==> src/rtl/pq_request_frontend.sv <==
// pq_request_frontend
//   Command front end for a register-array max priority queue. It accepts
//   push and pop requests on valid/ready handshakes and merges a coincident
//   push and pop into one replace. It drives the queue strobes and tracks
//   occupancy in a shadow counter so the queue never overflows or underflows.
//   It waits ISSUE_GAP idle cycles after each operation so the queue can
//   settle, and returns popped maxima through a one-entry registered slot.
//
// Ports
//   CLK, RST          clock, asynchronous active-high reset
//   s_push_*          push request channel (valid/ready/data)
//   s_pop_*           pop request channel (valid/ready)
//   m_pop_*           popped-value result channel (valid/ready/data)
//   q_wrt/q_read      strobes to the queue's i_wrt / i_read
//   q_data            value to the queue's i_data
//   q_max             current maximum from the queue's o_data
//   o_count           shadow occupancy
//   o_busy            high while an operation is being issued or settling
module pq_request_frontend #(
  parameter int QUEUE_SIZE = 4,
  parameter int DATA_WIDTH = 16,
  parameter int ISSUE_GAP  = 1
) (
  input  logic                          CLK,
  input  logic                          RST,
  input  logic                          s_push_valid,
  output logic                          s_push_ready,
  input  logic [DATA_WIDTH-1:0]         s_push_data,
  input  logic                          s_pop_valid,
  output logic                          s_pop_ready,
  output logic                          m_pop_valid,
  input  logic                          m_pop_ready,
  output logic [DATA_WIDTH-1:0]         m_pop_data,
  output logic                          q_wrt,
  output logic                          q_read,
  output logic [DATA_WIDTH-1:0]         q_data,
  input  logic [DATA_WIDTH-1:0]         q_max,
  output logic [$clog2(QUEUE_SIZE+1)-1:0] o_count,
  output logic                          o_busy
);

  localparam int CW = $clog2(QUEUE_SIZE + 1);
  localparam int GW = (ISSUE_GAP > 1) ? $clog2(ISSUE_GAP + 1) : 1;
  localparam logic [CW-1:0] FULL = CW'(QUEUE_SIZE);

  typedef enum logic [1:0] {IDLE, ISSUE, SETTLE} state_t;

  state_t          state;
  state_t          state_next;
  logic            op_push;
  logic            op_pop;
  logic [GW-1:0]   gap_cnt;
  logic            slot_free;
  logic            idle;
  logic            push_fire;
  logic            pop_fire;

  // Handshake decode and FSM next-state / strobe outputs.
  always_comb begin
    slot_free  = !m_pop_valid || m_pop_ready;
    // Readies are masked while reset is asserted so nothing is accepted then.
    idle       = (state == IDLE) && !RST;
    s_pop_ready  = idle && (o_count != '0) && slot_free;
    // A full queue can still take a push if it is paired with a pop (replace).
    s_push_ready = idle && ((o_count < FULL) || (s_pop_valid && slot_free));
    push_fire  = s_push_valid && s_push_ready;
    pop_fire   = s_pop_valid && s_pop_ready;

    state_next = state;
    q_wrt      = 1'b0;
    q_read     = 1'b0;
    o_busy     = (state != IDLE);

    case (state)
      IDLE: begin
        if (push_fire || pop_fire) state_next = ISSUE;
      end
      ISSUE: begin
        q_wrt      = op_push;
        q_read     = op_pop;
        state_next = (ISSUE_GAP > 0) ? SETTLE : IDLE;
      end
      SETTLE: begin
        if (gap_cnt <= GW'(1)) state_next = IDLE;
      end
      default: state_next = IDLE;
    endcase
  end

  always_ff @(posedge CLK or posedge RST) begin
    if (RST) state <= IDLE;
    else     state <= state_next;
  end

  // Operation latch, occupancy, settle counter and result slot.
  always_ff @(posedge CLK or posedge RST) begin
    if (RST) begin
      op_push     <= 1'b0;
      op_pop      <= 1'b0;
      q_data      <= '0;
      o_count     <= '0;
      gap_cnt     <= '0;
      m_pop_valid <= 1'b0;
      m_pop_data  <= '0;
    end else begin
      if (state == IDLE && (push_fire || pop_fire)) begin
        op_push <= push_fire;
        op_pop  <= pop_fire;
        if (push_fire) q_data <= s_push_data;
      end

      if (state == ISSUE) begin
        gap_cnt <= GW'(ISSUE_GAP);
        if (op_push && !op_pop)      o_count <= o_count + 1'b1;
        else if (!op_push && op_pop) o_count <= o_count - 1'b1;
      end else if (state == SETTLE) begin
        gap_cnt <= gap_cnt - 1'b1;
      end

      // A capture wins over the consumer draining the slot on the same edge;
      // pops are only accepted with the slot free, so nothing is lost.
      if (state == ISSUE && op_pop) begin
        m_pop_data  <= q_max;
        m_pop_valid <= 1'b1;
      end else if (m_pop_ready) begin
        m_pop_valid <= 1'b0;
      end
    end
  end

endmodule

==> config.mk <==
export PLATFORM = ihp-sg13g2
export DESIGN_NAME = pq_request_frontend
export DESIGN_NICKNAME = d
export VERILOG_FILES = /design/src/rtl/pq_request_frontend.sv
export SDC_FILE = /design/constraint.sdc
export NUM_CORES = 1
export LEC_CHECK = 0
export ABC_AREA = 1
export BUFFER_PORTS_ARGS = -buffer_cell sg13g2_buf_2
export CAP_MARGIN = 20
export CORE_UTILIZATION = 30
export CTS_BUF_LIST = sg13g2_buf_16
export DETAILED_ROUTE_END_ITERATION = 10
export HOLD_SLACK_MARGIN = 0.03
export SLEW_MARGIN = 20
export SYNTH_ARGS = -nofsm -noshare
export SYNTH_HDL_FRONTEND = slang
export SYNTH_SLANG_ARGS = --single-unit
==> constraint.sdc <==
create_clock -name CLK -period 1.2 [get_ports CLK]
set_clock_uncertainty 0.05 [all_clocks]
set_input_delay 0.06 -clock CLK [delete_from_list [all_inputs] [get_ports CLK]]
set_output_delay 0.06 -clock CLK [all_outputs]
set_load 0.01 [all_outputs]
==> ihp-sg13g2_excerpts/config.mk <==
# Some lines of ihp-sg13g2/config.mk
# The design's config.mk overrides what is set with ?=.
export DONT_USE_CELLS += \
sg13g2_lgcp_1 \
sg13g2_sighold \
sg13g2_slgcp_1 \
sg13g2_dfrbp_2
export IO_PLACER_V ?= Metal2
export IO_PLACER_H ?= Metal3
export CORE_MARGIN ?= 17.5
export PLACE_DENSITY ?= 0.65
export MIN_ROUTING_LAYER    ?= Metal2
export MAX_ROUTING_LAYER    ?= Metal5
==> ihp-sg13g2_excerpts/tech.lef <==
# Some lines of ihp-sg13g2/lef/sg13g2_tech.lef
LAYER Metal2
  TYPE ROUTING ;
  DIRECTION VERTICAL ;
  PITCH 0.48 ;
  WIDTH 0.20 ;
END Metal2
LAYER Metal3
  TYPE ROUTING ;
  DIRECTION HORIZONTAL ;
  PITCH 0.42 ;
  WIDTH 0.20 ;
END Metal3
LAYER Metal4
  TYPE ROUTING ;
  DIRECTION VERTICAL ;
  PITCH 0.48 ;
  WIDTH 0.20 ;
END Metal4
LAYER Metal5
  TYPE ROUTING ;
  DIRECTION HORIZONTAL ;
  PITCH 0.42 ;
  WIDTH 0.20 ;
END Metal5
# Some lines of ihp-sg13g2/lef/sg13g2_stdcell.lef
SITE CoreSite
  CLASS CORE ;
  SIZE 0.48 BY 3.78 ;
END CoreSite
==> ihp-sg13g2_excerpts/setRC.tcl <==
# Some lines of ihp-sg13g2/setRC.tcl
# kohm/um and pF/um, for estimates until the routed wires are extracted.
set_layer_rc -layer Metal2 -resistance 2.53519E-03 -capacitance 1.69121E-04
set_layer_rc -layer Metal3 -resistance 1.54329E-03 -capacitance 1.82832E-04
set_layer_rc -layer Metal4 -resistance 6.31424E-04 -capacitance 1.66454E-04
set_layer_rc -layer Metal5 -resistance 6.84051E-04 -capacitance 8.57431E-05
set_wire_rc -signal -resistance 2.07259E-03 -capacitance 1.73072E-04
set_wire_rc -clock -resistance 2.48603E-03 -capacitance 1.44812E-04
==> ihp-sg13g2_excerpts/cells.lib <==
/* An excerpt, not the whole library; the values are those that the flow read. It holds, for a
   selection of cell families, the type with the most instances after synthesis of the first run. It
   also covers part of the worst setup path after synthesis of the first run. Delay tables are given
   for some arcs of that path. Further tables are examples, with their first few index points only.
   Everything else is left out. */
/* ihp-sg13g2/lib/sg13g2_stdcell_typ_1p20V_25C.lib */
library (sg13g2_stdcell_typ_1p20V_25C) {
  delay_model : table_lookup;
  capacitive_load_unit (1,pf);
  leakage_power_unit : "1pW";
  time_unit : "1ns";
  voltage_unit : "1V";
  nom_temperature : 25;
  nom_voltage : 1.2;
  operating_conditions (sg13g2_stdcell_typ_1p20V_25C) {
    process : 1;
    temperature : 25;
    voltage : 1.2;
  }
  lu_table_template (TIMING_DELAY_7x7ds1) {
    variable_1 : input_net_transition;
    variable_2 : total_output_net_capacitance;
  }
  power_lut_template (passive_POWER_7x1ds1) {
    variable_1 : input_transition_time;
  }
  cell (sg13g2_buf_8) {
    area : 23.5872;
    pin (X) {
      direction : "output";
      function : "A";
      timing () {
        related_pin : "A";
        timing_sense : positive_unate;
        timing_type : combinational;
        cell_rise (TIMING_DELAY_7x7ds1) {
          index_1 ("0.0186, 0.0966, 0.174, 0.3294, 0.6408, 1.263, 2.5074");
          index_2 ("0.001, 0.1872, 0.312, 0.5184, 0.864, 1.44, 2.4");
          values ( \
            "0.0558704, 0.128711, 0.172578, 0.244419, 0.365035, 0.565099, 0.898737", \
            "0.0936785, 0.167695, 0.211413, 0.283443, 0.403843, 0.604508, 0.938082", \
            "0.118276, 0.194256, 0.23788, 0.309986, 0.430223, 0.630608, 0.964049", \
            "0.153844, 0.234287, 0.277558, 0.348997, 0.468887, 0.668695, 1.00243", \
            "0.202884, 0.292883, 0.335451, 0.406911, 0.526009, 0.725633, 1.05896", \
            "0.269509, 0.377137, 0.419155, 0.489546, 0.608051, 0.806617, 1.13888", \
            "0.359444, 0.487487, 0.536873, 0.606497, 0.725066, 0.923544, 1.25452" \
          );
        }
      }
    }
    pin (A) {
      direction : "input";
      capacitance : 0.00856578;
    }
  }
  cell (sg13g2_dfrbpq_1) {
    area : 48.9888;
    cell_leakage_power : 510.516;
    pin (Q) {
      direction : "output";
      function : "IQ";
      timing () {
        related_pin : "CLK";
        timing_sense : non_unate;
        timing_type : rising_edge;
        cell_fall (TIMING_DELAY_7x7ds1) {
          index_1 ("0.0186, 0.0966, 0.174, 0.3294, 0.6408, 1.263, 2.5074");
          index_2 ("0.001, 0.0234, 0.039, 0.0648, 0.108, 0.18, 0.3");
          values ( \
            "0.154285, 0.209118, 0.243731, 0.300859, 0.396453, 0.555453, 0.820278", \
            "0.191894, 0.246853, 0.281603, 0.338701, 0.434144, 0.593605, 0.857955", \
            "0.217177, 0.272107, 0.306819, 0.363899, 0.459339, 0.618299, 0.883161", \
            "0.253708, 0.308658, 0.343414, 0.400468, 0.495945, 0.654813, 0.919667", \
            "0.304544, 0.359502, 0.394272, 0.451322, 0.546755, 0.705678, 0.97054", \
            "0.373717, 0.428682, 0.463415, 0.520528, 0.615938, 0.774976, 1.03977", \
            "0.460282, 0.51517, 0.549932, 0.607023, 0.702482, 0.861511, 1.12629" \
          );
        }
      }
    }
    pin (CLK) {
      direction : "input";
      capacitance : 0.00276968;
      internal_power () {
        rise_power (passive_POWER_7x1ds1) {
          index_1 ("0.0186, 0.0966, 0.174");
          values ( \
            "0.0110468, 0.0106605, 0.0106869" \
          );
        }
      }
    }
    pin (D) {
      direction : "input";
      capacitance : 0.00141962;
    }
    pin (RESET_B) {
      direction : "input";
      capacitance : 0.00508666;
    }
    ff (IQ,IQN) {
      clear : "RESET_B'";
      clocked_on : "CLK";
      next_state : "D";
    }
  }
  cell (sg13g2_mux2_1) {
    area : 18.144;
    cell_leakage_power : 246.339;
    pin (X) {
      direction : "output";
      function : "(!S*A0)+(S*A1)";
    }
    pin (A0) {
      direction : "input";
      capacitance : 0.00278055;
    }
    pin (A1) {
      direction : "input";
      capacitance : 0.00288461;
    }
    pin (S) {
      direction : "input";
      capacitance : 0.00505031;
    }
  }
  cell (sg13g2_nand2_1) {
    area : 7.2576;
    cell_leakage_power : 81.2456;
    pin (Y) {
      direction : "output";
      function : "!(A*B)";
    }
    pin (A) {
      direction : "input";
      capacitance : 0.00288593;
    }
    pin (B) {
      direction : "input";
      capacitance : 0.00297812;
    }
  }
  cell (sg13g2_nor2_2) {
    area : 10.8864;
    pin (Y) {
      direction : "output";
      function : "!(A+B)";
      timing () {
        related_pin : "B";
        timing_sense : negative_unate;
        timing_type : combinational;
        cell_rise (TIMING_DELAY_7x7ds1) {
          index_1 ("0.0186, 0.0966, 0.174, 0.3294, 0.6408, 1.263, 2.5074");
          index_2 ("0.001, 0.0234, 0.039, 0.0648, 0.108, 0.18, 0.3");
          values ( \
            "0.0310609, 0.0993172, 0.144975, 0.219761, 0.344584, 0.552478, 0.899323", \
            "0.0515849, 0.133242, 0.179925, 0.255235, 0.380412, 0.588677, 0.935714", \
            "0.062146, 0.161613, 0.212425, 0.289809, 0.415365, 0.623506, 0.970105", \
            "0.0767924, 0.204997, 0.266687, 0.354271, 0.486423, 0.696637, 1.04305", \
            "0.0960221, 0.26652, 0.346924, 0.456857, 0.612191, 0.839146, 1.19266", \
            "0.121341, 0.34647, 0.454533, 0.599503, 0.797765, 1.07213, 1.46405", \
            "0.153764, 0.45101, 0.594452, 0.790402, 1.05603, 1.41106, 1.90204" \
          );
        }
      }
    }
    pin (A) {
      direction : "input";
      capacitance : 0.00580332;
    }
    pin (B) {
      direction : "input";
      capacitance : 0.00560432;
    }
  }
}
# Use of the excerpt's cells after synthesis of the first run
synth_cell_usage:
  columns: ["cell_type", "n", "area_um2"]
  rows:
  - ["dfrbpq_1", 40, 1959.6]
  - ["nand2_1", 27, 196.0]
  - ["mux2_1", 9, 163.3]
  - ["buf_8", 3, 70.8]
  - ["nor2_2", 2, 21.8]
  - ["types not in the excerpt (16)", 74, 852.8]
  - ["total", 155, 3264.1]

# Cell delays on the worst setup path before layout of the first run
# No wires, ideal clock.
synth_launch:
  kind: "reg-to-reg"
  launch_clock_arrival_ns: 0.0000
synth_arcs:
  columns: ["cell_type", "arc", "edges", "input_slew_ns", "load_cap_pF", "arc_delay_ns"]
  rows:
  - ["dfrbpq_1", "CLK to Q", "rise to fall", 0.0000, 0.0110, 0.1698]
  - ["inv_4", "A to Y", "fall to rise", 0.0432, 0.0114, 0.0298]
  - ["nand2_2", "A to Y", "rise to fall", 0.0237, 0.0173, 0.0656]
  - ["nor2_2", "B to Y", "fall to rise", 0.0644, 0.0443, 0.1810]
  - ["buf_8", "A to X", "rise to rise", 0.1991, 0.0559, 0.1466]
  - ["mux2_1", "S to X", "rise to fall", 0.0481, 0.0014, 0.1525]
synth_path_end:
  arrival_ns: 0.7453
  t_required_ns: 1.0282
  path_slack_ns: 0.2829

==> results of run 1 <==
what timing repair did:
action	CTS	global route
hold buffers	13	0
setup endpoints to repair	0	7
hold endpoints to repair	13	0
setup buffers	0	1
sequential cells by signal (all words and copies together) (netlist names):
name,count
m_pop_data,16
m_pop_valid,1
o_count,3
op_pop,1
op_push,1
q_data,16
state,2
metal layers:
layer   GRT usage, %  up-vias  share of wire (%)
Metal2         11.51      573                 51
Metal5             0        -                  0
Metal3         8.542        0                 49
Metal4             0        0                  0
Metal1             -      773                  -
kinds of logic after synthesis:
| logic type | Yosys count |
|---|---|
| xor+xnor | 4 |
| flops | 40 |
| simple gates | 77 |
| buf+inv | 17 |
| mux | 16 |
| compound gates | 1 |
worst max path at each step:
stage                  start            end  slack, ns  cells past startpoint
floorplan                RST  m_pop_data[0]       0.19                      1
CTS                 state[0]      q_data[1]       0.09                      6
global placement    state[0]      q_data[3]       0.18                      6
detailed placement  state[0]      q_data[7]       0.09                      6
global route        state[0]   s_push_ready       0.02                      5
finish              state[0]   s_push_ready       0.11                      5
power by group:
group / switching [mW] / internal [mW]
logic: 0.753 / 0.841
clock network: 0.415 / 1.09
registers: 0.236 / 2.70
cells in the mapped netlist (all sizes together):
| library cell | count |
|---|---|
| and2 | 1 |
| and3 | 1 |
| buf | 8 |
| dfrbpq | 40 |
| inv | 9 |
| mux2 | 16 |
| nand2 | 47 |
| nand2b | 1 |
| nand3 | 4 |
| nand3b | 1 |
| nand4 | 17 |
| nor2 | 5 |
| o21ai | 1 |
| xnor2 | 4 |
area by class of cell:
type | instances | area, sq um
Multi-Input combinational cell | 98 | 1098
Inverter | 9 | 54.43
Timing Repair Buffer | 109 | 1060
Clock buffer | 9 | 408.2
Sequential cell | 40 | 1960
Fill cell | 653 | 6002
worst max-delay path: cells and delay by family (launching register included):
kind / cells / cell delay, ns
and+or+nand+nor: 3 / 0.37
buffers and inverters: 2 / 0.28
DFF: 1 / 0.18
per-stage QoR:
step	power (mW)	setup WS, ns	hold WS, ns	cells	area, sq um
floorplan	3.883	0.1857	0.1187	155	3264
global placement	4.525	0.1757	0.1878	242	3945
detailed placement	4.554	0.08992	0.1894	242	3945
CTS	6.112	0.08578	0.03187	264	4565
global route	6.350	0.01642	0.03886	265	4580
finish	6.028	0.1071	0.03890	265	4580
layout by cell type (no fill, tap or decap):
cell type,Yosys,layout
buf_1,3,16
o21ai_1,1,1
mux2_2,7,7
nand4_1,17,17
and3_1,1,1
dfrbpq_1,40,40
and2_1,1,1
nand2_2,20,20
buf_2,0,79
inv_1,8,8
nand2_1,27,27
nor2_2,2,2
buf_4,1,1
dlygate4sd3_1,0,13
inv_4,1,1
nor2_1,3,3
nand3b_1,1,1
mux2_1,9,9
nand2b_2,1,1
nand3_1,4,4
buf_16,1,9
xnor2_1,4,4
==> reports/qor.txt, run 1 <==
CP required = 1.09 ns
Worst-Skew Late Latency = 0.16 ns
Crit path cell chain = nand2b_2 -> nor2_2 -> buf_1 -> and2_1 -> buf_2
Compound-Gate Fraction of Synth Area = 0.2779%
Post-synthesis simple-gate area fraction = 22.29%
Post-synthesis cell type count = 21
Initial antenna violation count = 0
Clock Tree Buf Depth = 2
Vias = 1346
Slew margin rel. = 90.59%
Hold_sp = s_push_data[0]
Detailed Route Iter0 Violations = 31
Number of diodes = 0
Cells taking the most area after synthesis = dfrbpq_1 (60%), nand2_2 (6.7%), nand2_1 (6.0%)
Drt pass-1 iters = 3
Avg Inst Size Synth = 21.06 sq um
Worst vdd ir = 12490 uV
Resized Gates After CTS = 0
DRT antenna net count = 0
Final hold viol count = 0
Achievable Freq = 915.0 MHz
Final net count = 304
CTS Sinks = 40
Reg2Reg Setup Slack = 0.15 ns
Full die area = 0.01941 sq mm
Mux cell area share after synthesis = 9.283%
Static Leak = 408.8 nW
Worst Tran Pin Value = 0.2360 ns
WHS Endpoint = q_data[0]
Post-layout util = 43.28%
Post-layout min period = 1.093 ns
Post-synthesis cell count = 155
Tap Cells = 0
CP max stage delay = 0.20 ns
Clock-pin slew on the worst setup and hold paths = 0.02 ns
Max_cap viols = 0
RSZ-0062 raised after global routing = no
Seq/Total Area, Yosys = 60.03%
GP Congestion = 0.5088
Area grow syn2layout = 40.30%
Worst EP arrival = 0.98 ns
Crit Path Max Fanout = 8
Final setup violation count = 0
Tcrit/Tclk final = 91.08%
Largest family of logic cells by synthesized area = simple AND/OR/NAND/NOR gates
Ports = 78
GRT overflow = 0
Hold/Removal Path Class = input pin to register
Post-synth top area cell = dfrbpq_1
Pwr/cell area = 1316 mW/mm^2
H-Tree Level Count = 3
Routed wire length = 6.806 mm
Placement Rows = 27
Syn Nets = 192
CTS tree = done
Avg Vias per Cell = 5.079
Setup TNS = 0 ns
Largest net degree at the start of global routing = 9
Warnings, synthesis = 1
Critical path class = register to output port
Mapped Area = 0.003264 sq mm
Die Y = 139.3 microns
Cts bufs inserted = 9
Share of cells above drive strength 1 = 45.28%
Starting Density = 30.85%
Clk root buf = buf_16
Top cell type's share of synthesized area = 60.03%
Final Slew Violations = 0
Core area = 0.01058 sq mm
DIE WIDTH = 139.3 microns
XOR/XNOR share of the synthesized area = 1.779%
R2R depth = 7
Status = finished clean
Routed wl Metal4 = 0 microns
Hold depth = 3
Global Route Usage Sum = 4.932%
Wire per inst = 25.68 microns
Number of global-route vias before repair = 1538
First-pass GRT wire length = 10.30 mm
CP endpoint kind = output port
Max-fanout violation count = 0
FF-to-FF End = q_data[1]
CP max-delay cell = buf_1
Residual DRC = 0
Critical path startpoint category = register
Seq cells post-synth = 40
IO Port Bufs = 77
Hpwl dp = 5.435 mm
Routed wl Metal3 = 3.326 mm
R2r startpoint = state[0]
Metal2 wire length = 3.479 mm
Power figures use the tool's default switching activity.
==> inputs of run 2 (changes only) <==
Clock period 1.2 ns to 1.4 ns, I/O delays scaled along.
==> run 2 against run 1 <==
Flip-flop and latch count is the same; register-to-register slack gained 0.18 ns; sequential share of layout area grew 2.2 points; power shrank 15%; largest cell class unchanged; global-route usage shrank 0.062 points; hold slack is essentially flat; routed wire length shrank 3.3%; non-clock buffer count shrank 14; combinational power shrank 16%; core utilization shrank 2.1 points.
==> reports/qor.txt, run 2 (synthesis gave the netlist of run 1 again) <==
IO Port Bufs = 77
DP Worst Slack = 0.3122 ns
Crit Path Max Fanout = 8
Share of cells above drive strength 1 = 47.81%
Register area = 0.001960 sq mm
Cell Int Power = 3.941 mW
Net load switching power = 1.197 mW
Worst setup margin = 0.3284 ns
Logic pwr share = 26.1%
Drt pass-1 iters = 4
Max-fanout violation count = 0
CP required = 1.39 ns
Worst Tran Pin Value = 0.2176 ns
Post-CTS Repair Setup Buffers = 0
Cts bufs inserted = 9
Post-layout min period = 1.072 ns
Routed wire length = 6.582 mm
Wire per inst = 26.22 microns
Detailed Route Iter0 Violations = 52
Hold Buf Count CTS = 0
Commonest non-fill, non-tap cell in the layout = buf_2
Tcrit/Tclk final = 76.54%
RSZ-0062 raised after global routing = no
Clock share of power = 25.0%
Core area = 0.01058 sq mm
Pwr Total = 5.138 mW
DRT antenna net count = 0
Final net count = 290
Tap Cells = 0
Slew margin rel. = 91.32%
CP endpoint kind = register
Starting Density = 30.85%
Sw Share = 23.30%
Full die area = 0.01941 sq mm
Final Slew Violations = 0
Vias = 1326
Hpwl dp = 5.443 mm
DIE WIDTH = 139.3 microns
CTS Sinks = 40
Largest net degree at the start of global routing = 9
Post-layout util = 41.20%
Sequential group share of total power = 48.9%
Initial antenna violation count = 0
Pwr/cell area = 1179 mW/mm^2
Die Y = 139.3 microns
Critical path startpoint category = register
Placement Rows = 27
Ports = 78
Avg Vias per Cell = 5.283
Largest regs = m_pop_data (16), q_data (16), o_count (3)
Resized Gates After CTS = 0
Area grow syn2layout = 33.57%
Clock Tree Buf Depth = 2
Worst-Skew Late Latency = 0.16 ns
Final setup violation count = 0
Cell total after placement = 242
H-Tree Level Count = 3
GRT overflow = 0
Max_cap viols = 0
CTS tree = done
Number of global-route vias before repair = 1521
Final hold viol count = 0
Number of diodes = 0
Hold/Removal Path Class = input pin to register
Critical path class = register to register
Static Leak = 415.7 nW
First-pass GRT wire length = 10.13 mm
Worst EP arrival = 1.06 ns
Area of the multi-input gates = 0.001098 sq mm
Status = finished clean
Setup TNS = 0 ns
Worst vdd ir = 6896 uV
Most frequent cells in the layout = buf_2 (79), dfrbpq_1 (40), nand2_1 (27)
GP Congestion = 0.5077
Clock-pin slew on the worst setup and hold paths = 0.02 ns
Fin cells = 251
Global Route Usage Sum = 4.870%
Clk root buf = buf_16
Residual DRC = 0
Fill count = 667
Achievable Freq = 933.2 MHz
## run 2: cell types whose count changed in the layout (fill, tap and decap cells not counted), sizes merged
cell	previous run	this run
dlygate4sd3	13	0
buf	105	104
## run 2: cell type report
class                      count  area share, %
sequential                    40          44.94
multi-input combinational     98          25.18
timing repair buffer          95          19.27
clock buffer                   9          9.363
inverter                       9          1.248
## run 2: final timing paths
kind,startpoint,endpoint,slack (ns),cells past startpoint
worst min-delay path,s_push_data[13],q_data[13],0.04,3
max in group asynchronous,RST,q_data[6],0.74,4
worst max register to register,state[0],q_data[11],0.33,6
worst min register to register,q_data[1],q_data[1],0.23,2
worst max-delay path,state[0],q_data[11],0.33,6
min in group asynchronous,RST,q_data[12],0.20,2
## run 2: per-stage QoR
| stage | cell area (sq um) | hold slack [ns] |
|---|---|---|
| after floorplan | 3264 | 0.1287 |
| after global placement | 3952 | 0.2014 |
| final | 4360 | 0.03905 |
| after CTS | 4360 | 0.03078 |
| after global routing | 4360 | 0.03587 |
| after detailed placement | 3952 | 0.2031 |
## run 2: per-layer routing
| metal | vias up | wire [microns] | GRT usage, % |
|---|---|---|---|
| Metal1 | 742 | - | - |
| Metal3 | 6 | 3247 | 8.179 |
| Metal2 | 578 | 3317 | 11.70 |
| Metal5 | - | 0 | 0 |
| Metal4 | 0 | 17 | 0 |
## run 2: worst max-delay path, stage by stage (launching register included)
cell      delay (ns)
dfrbpq_1        0.18
nand2b_2        0.12
nor2_2          0.11
nand3_1         0.23
buf_2           0.18
nand2_1         0.05
nand2_1         0.04
## run 2: power groups by stage
stage	clock network (mW)	registers [mW]	logic (mW)
finish	1.29	2.51	1.34
global route	1.36	2.57	1.49
CTS	1.31	2.52	1.38
detailed placement	0	2.52	1.38
global placement	0	2.52	1.36
floorplan	0	2.60	0.730
==> inputs of run 3 (changes only) <==
Clock period 1.4 ns to 1.01 ns, I/O delays scaled along.
==> run 3 against run 2 <==
First-iteration DRC count fell by 27%; worst setup slack got worse by 0.29 ns; largest cell class unchanged; non-clock buffer count rose by 24.
==> reports/qor.txt, run 3 (synthesis gave the netlist of run 1 again) <==
Status = finished clean
Drt pass-1 iters = 4
CP max-delay cell = dfrbpq_2
Number of global-route vias before repair = 1612
Hold depth = 2
DP Area = 0.004042 sq mm
Avg Vias per Cell = 5.164
Achievable Freq = 1031 MHz
Final net count = 314
Worst setup margin = 0.04046 ns
Share of cells above drive strength 1 = 46.91%
CTS Sinks = 40
Top delay family on crit path = simple AND/OR/NAND/NOR gates
Initial antenna violation count = 0
Largest regs = m_pop_data (16), q_data (16), o_count (3)
Design area = 0.004788 sq mm
Residual DRC = 0
Hold_sp = q_max[1]
Commonest non-fill, non-tap cell in the layout = buf_2
R2r startpoint = state[0]
Placement Rows = 27
Pwr/cell area = 1535 mW/mm^2
Number of diodes = 0
Vias = 1420
Post-layout util = 45.25%
Tap Cells = 0
FF-to-FF End = q_data[6]
WHS Endpoint = m_pop_data[1]
Final Slew Violations = 0
CTS tree = done
CP required = 0.91 ns
Global Route Usage Sum = 5.072%
Clk root buf = buf_16
GRT overflow = 0
Crit path cell chain = nand2b_2 -> nor2_2 -> buf_8 -> buf_8 -> and2_1 -> buf_2
Routed wl Metal3 = 3.286 mm
Crit path buffers/inverters = 3
Reg2Reg Setup Slack = 0.05 ns
Top cell by count, worst path = buf_8
DIE WIDTH = 139.3 microns
DP Worst Slack = 0.003849 ns
Largest net degree at the start of global routing = 9
Worst EP arrival = 0.87 ns
Full die area = 0.01941 sq mm
Fin cells = 275
CP endpoint kind = output port
Max_cap viols = 0
Final setup violation count = 0
Fill count = 654
Slew margin rel. = 91.17%
Cts bufs inserted = 9
R2R depth = 7
Die Y = 139.3 microns
CP max stage delay = 0.18 ns
Routed wire length = 7.003 mm
Critical path class = register to output port
Worst-Skew Late Latency = 0.16 ns
Cell total after placement = 248
Max-fanout violation count = 0
Most frequent cells in the layout = buf_2 (80), dfrbpq_1 (39), nand2_1 (27)
Hold/Removal Path Class = input pin to register
Post-layout min period = 0.9695 ns
Static Leak = 398.6 nW
Tcrit/Tclk final = 95.99%
Wire per inst = 25.47 microns
Pwr Total = 7.352 mW
Final hold viol count = 0
H-Tree Level Count = 3
Clock Tree Buf Depth = 2
Crit Path Max Fanout = 8
DRT antenna net count = 0
Worst vdd ir = 10620 uV
Critical path startpoint category = register
Starting Density = 30.85%
Clock-pin slew on the worst setup and hold paths = 0.02 ns
Setup TNS = 0 ns
GP Congestion = 0.5088
Metal2 wire length = 3.707 mm
Ports = 78
Min Hold Slack = 0.03840 ns
Core area = 0.01058 sq mm
Detailed Route Iter0 Violations = 38
Worst Tran Pin Value = 0.2215 ns
Routed wl Metal4 = 9 microns
Hpwl dp = 5.690 mm
First-pass GRT wire length = 10.70 mm
Area grow syn2layout = 46.69%
IO Port Bufs = 77
-- run 3: cell types whose count changed in the layout (fill, tap and decap cells not counted) --
| cell | previous run | this run |
|---|---|---|
| buf_1 | 15 | 16 |
| buf_2 | 79 | 80 |
| buf_8 | 0 | 7 |
| dfrbpq_1 | 40 | 39 |
| dfrbpq_2 | 0 | 1 |
| dlygate4sd3_1 | 0 | 15 |
-- run 3: report_power, final --
part	switching, mW	internal, mW
combinational	0.928	1.15
sequential	0.279	3.21
clock	0.498	1.29
total	1.71	5.65
-- run 3: cell type report --
class / instances / area (sq um) / area share [%]
Multi-Input combinational cell: 98 / 1098 / 22.93
Inverter: 9 / 54.43 / 1.137
Sequential cell: 40 / 1961 / 40.96
Timing Repair Buffer: 119 / 1266 / 26.45
Clock buffer: 9 / 408.2 / 8.526
-- run 3: per-layer routing --
layer	part of all wire, %	GRT usage (%)	vias to the layer above
Metal5	0	0	-
Metal1	-	-	797
Metal2	53	12.30	619
Metal3	47	8.433	4
Metal4	0.13	0	0
-- run 3: worst max-delay path by stage --
stage	to	cells after the start	from
after floorplan	m_pop_data[0]	1	RST
after global placement	q_data[1]	6	state[0]
after detailed placement	q_data[7]	6	state[0]
after CTS	s_push_ready	6	state[0]
after global routing	s_push_ready	6	state[0]
final	s_push_ready	6	state[0]
-- run 3: timing repair --
| action | 4_1_cts | 5_1_grt |
|---|---|---|
| setup buffers | 0 | 3 |
| cloned | 0 | 0 |
| setup endpoints to repair | 4 | 15 |
| hold buffers | 15 | 0 |
| hold endpoints to repair | 15 | 0 |
| pin swaps | 0 | 4 |
| gates resized for setup | 3 | 8 |
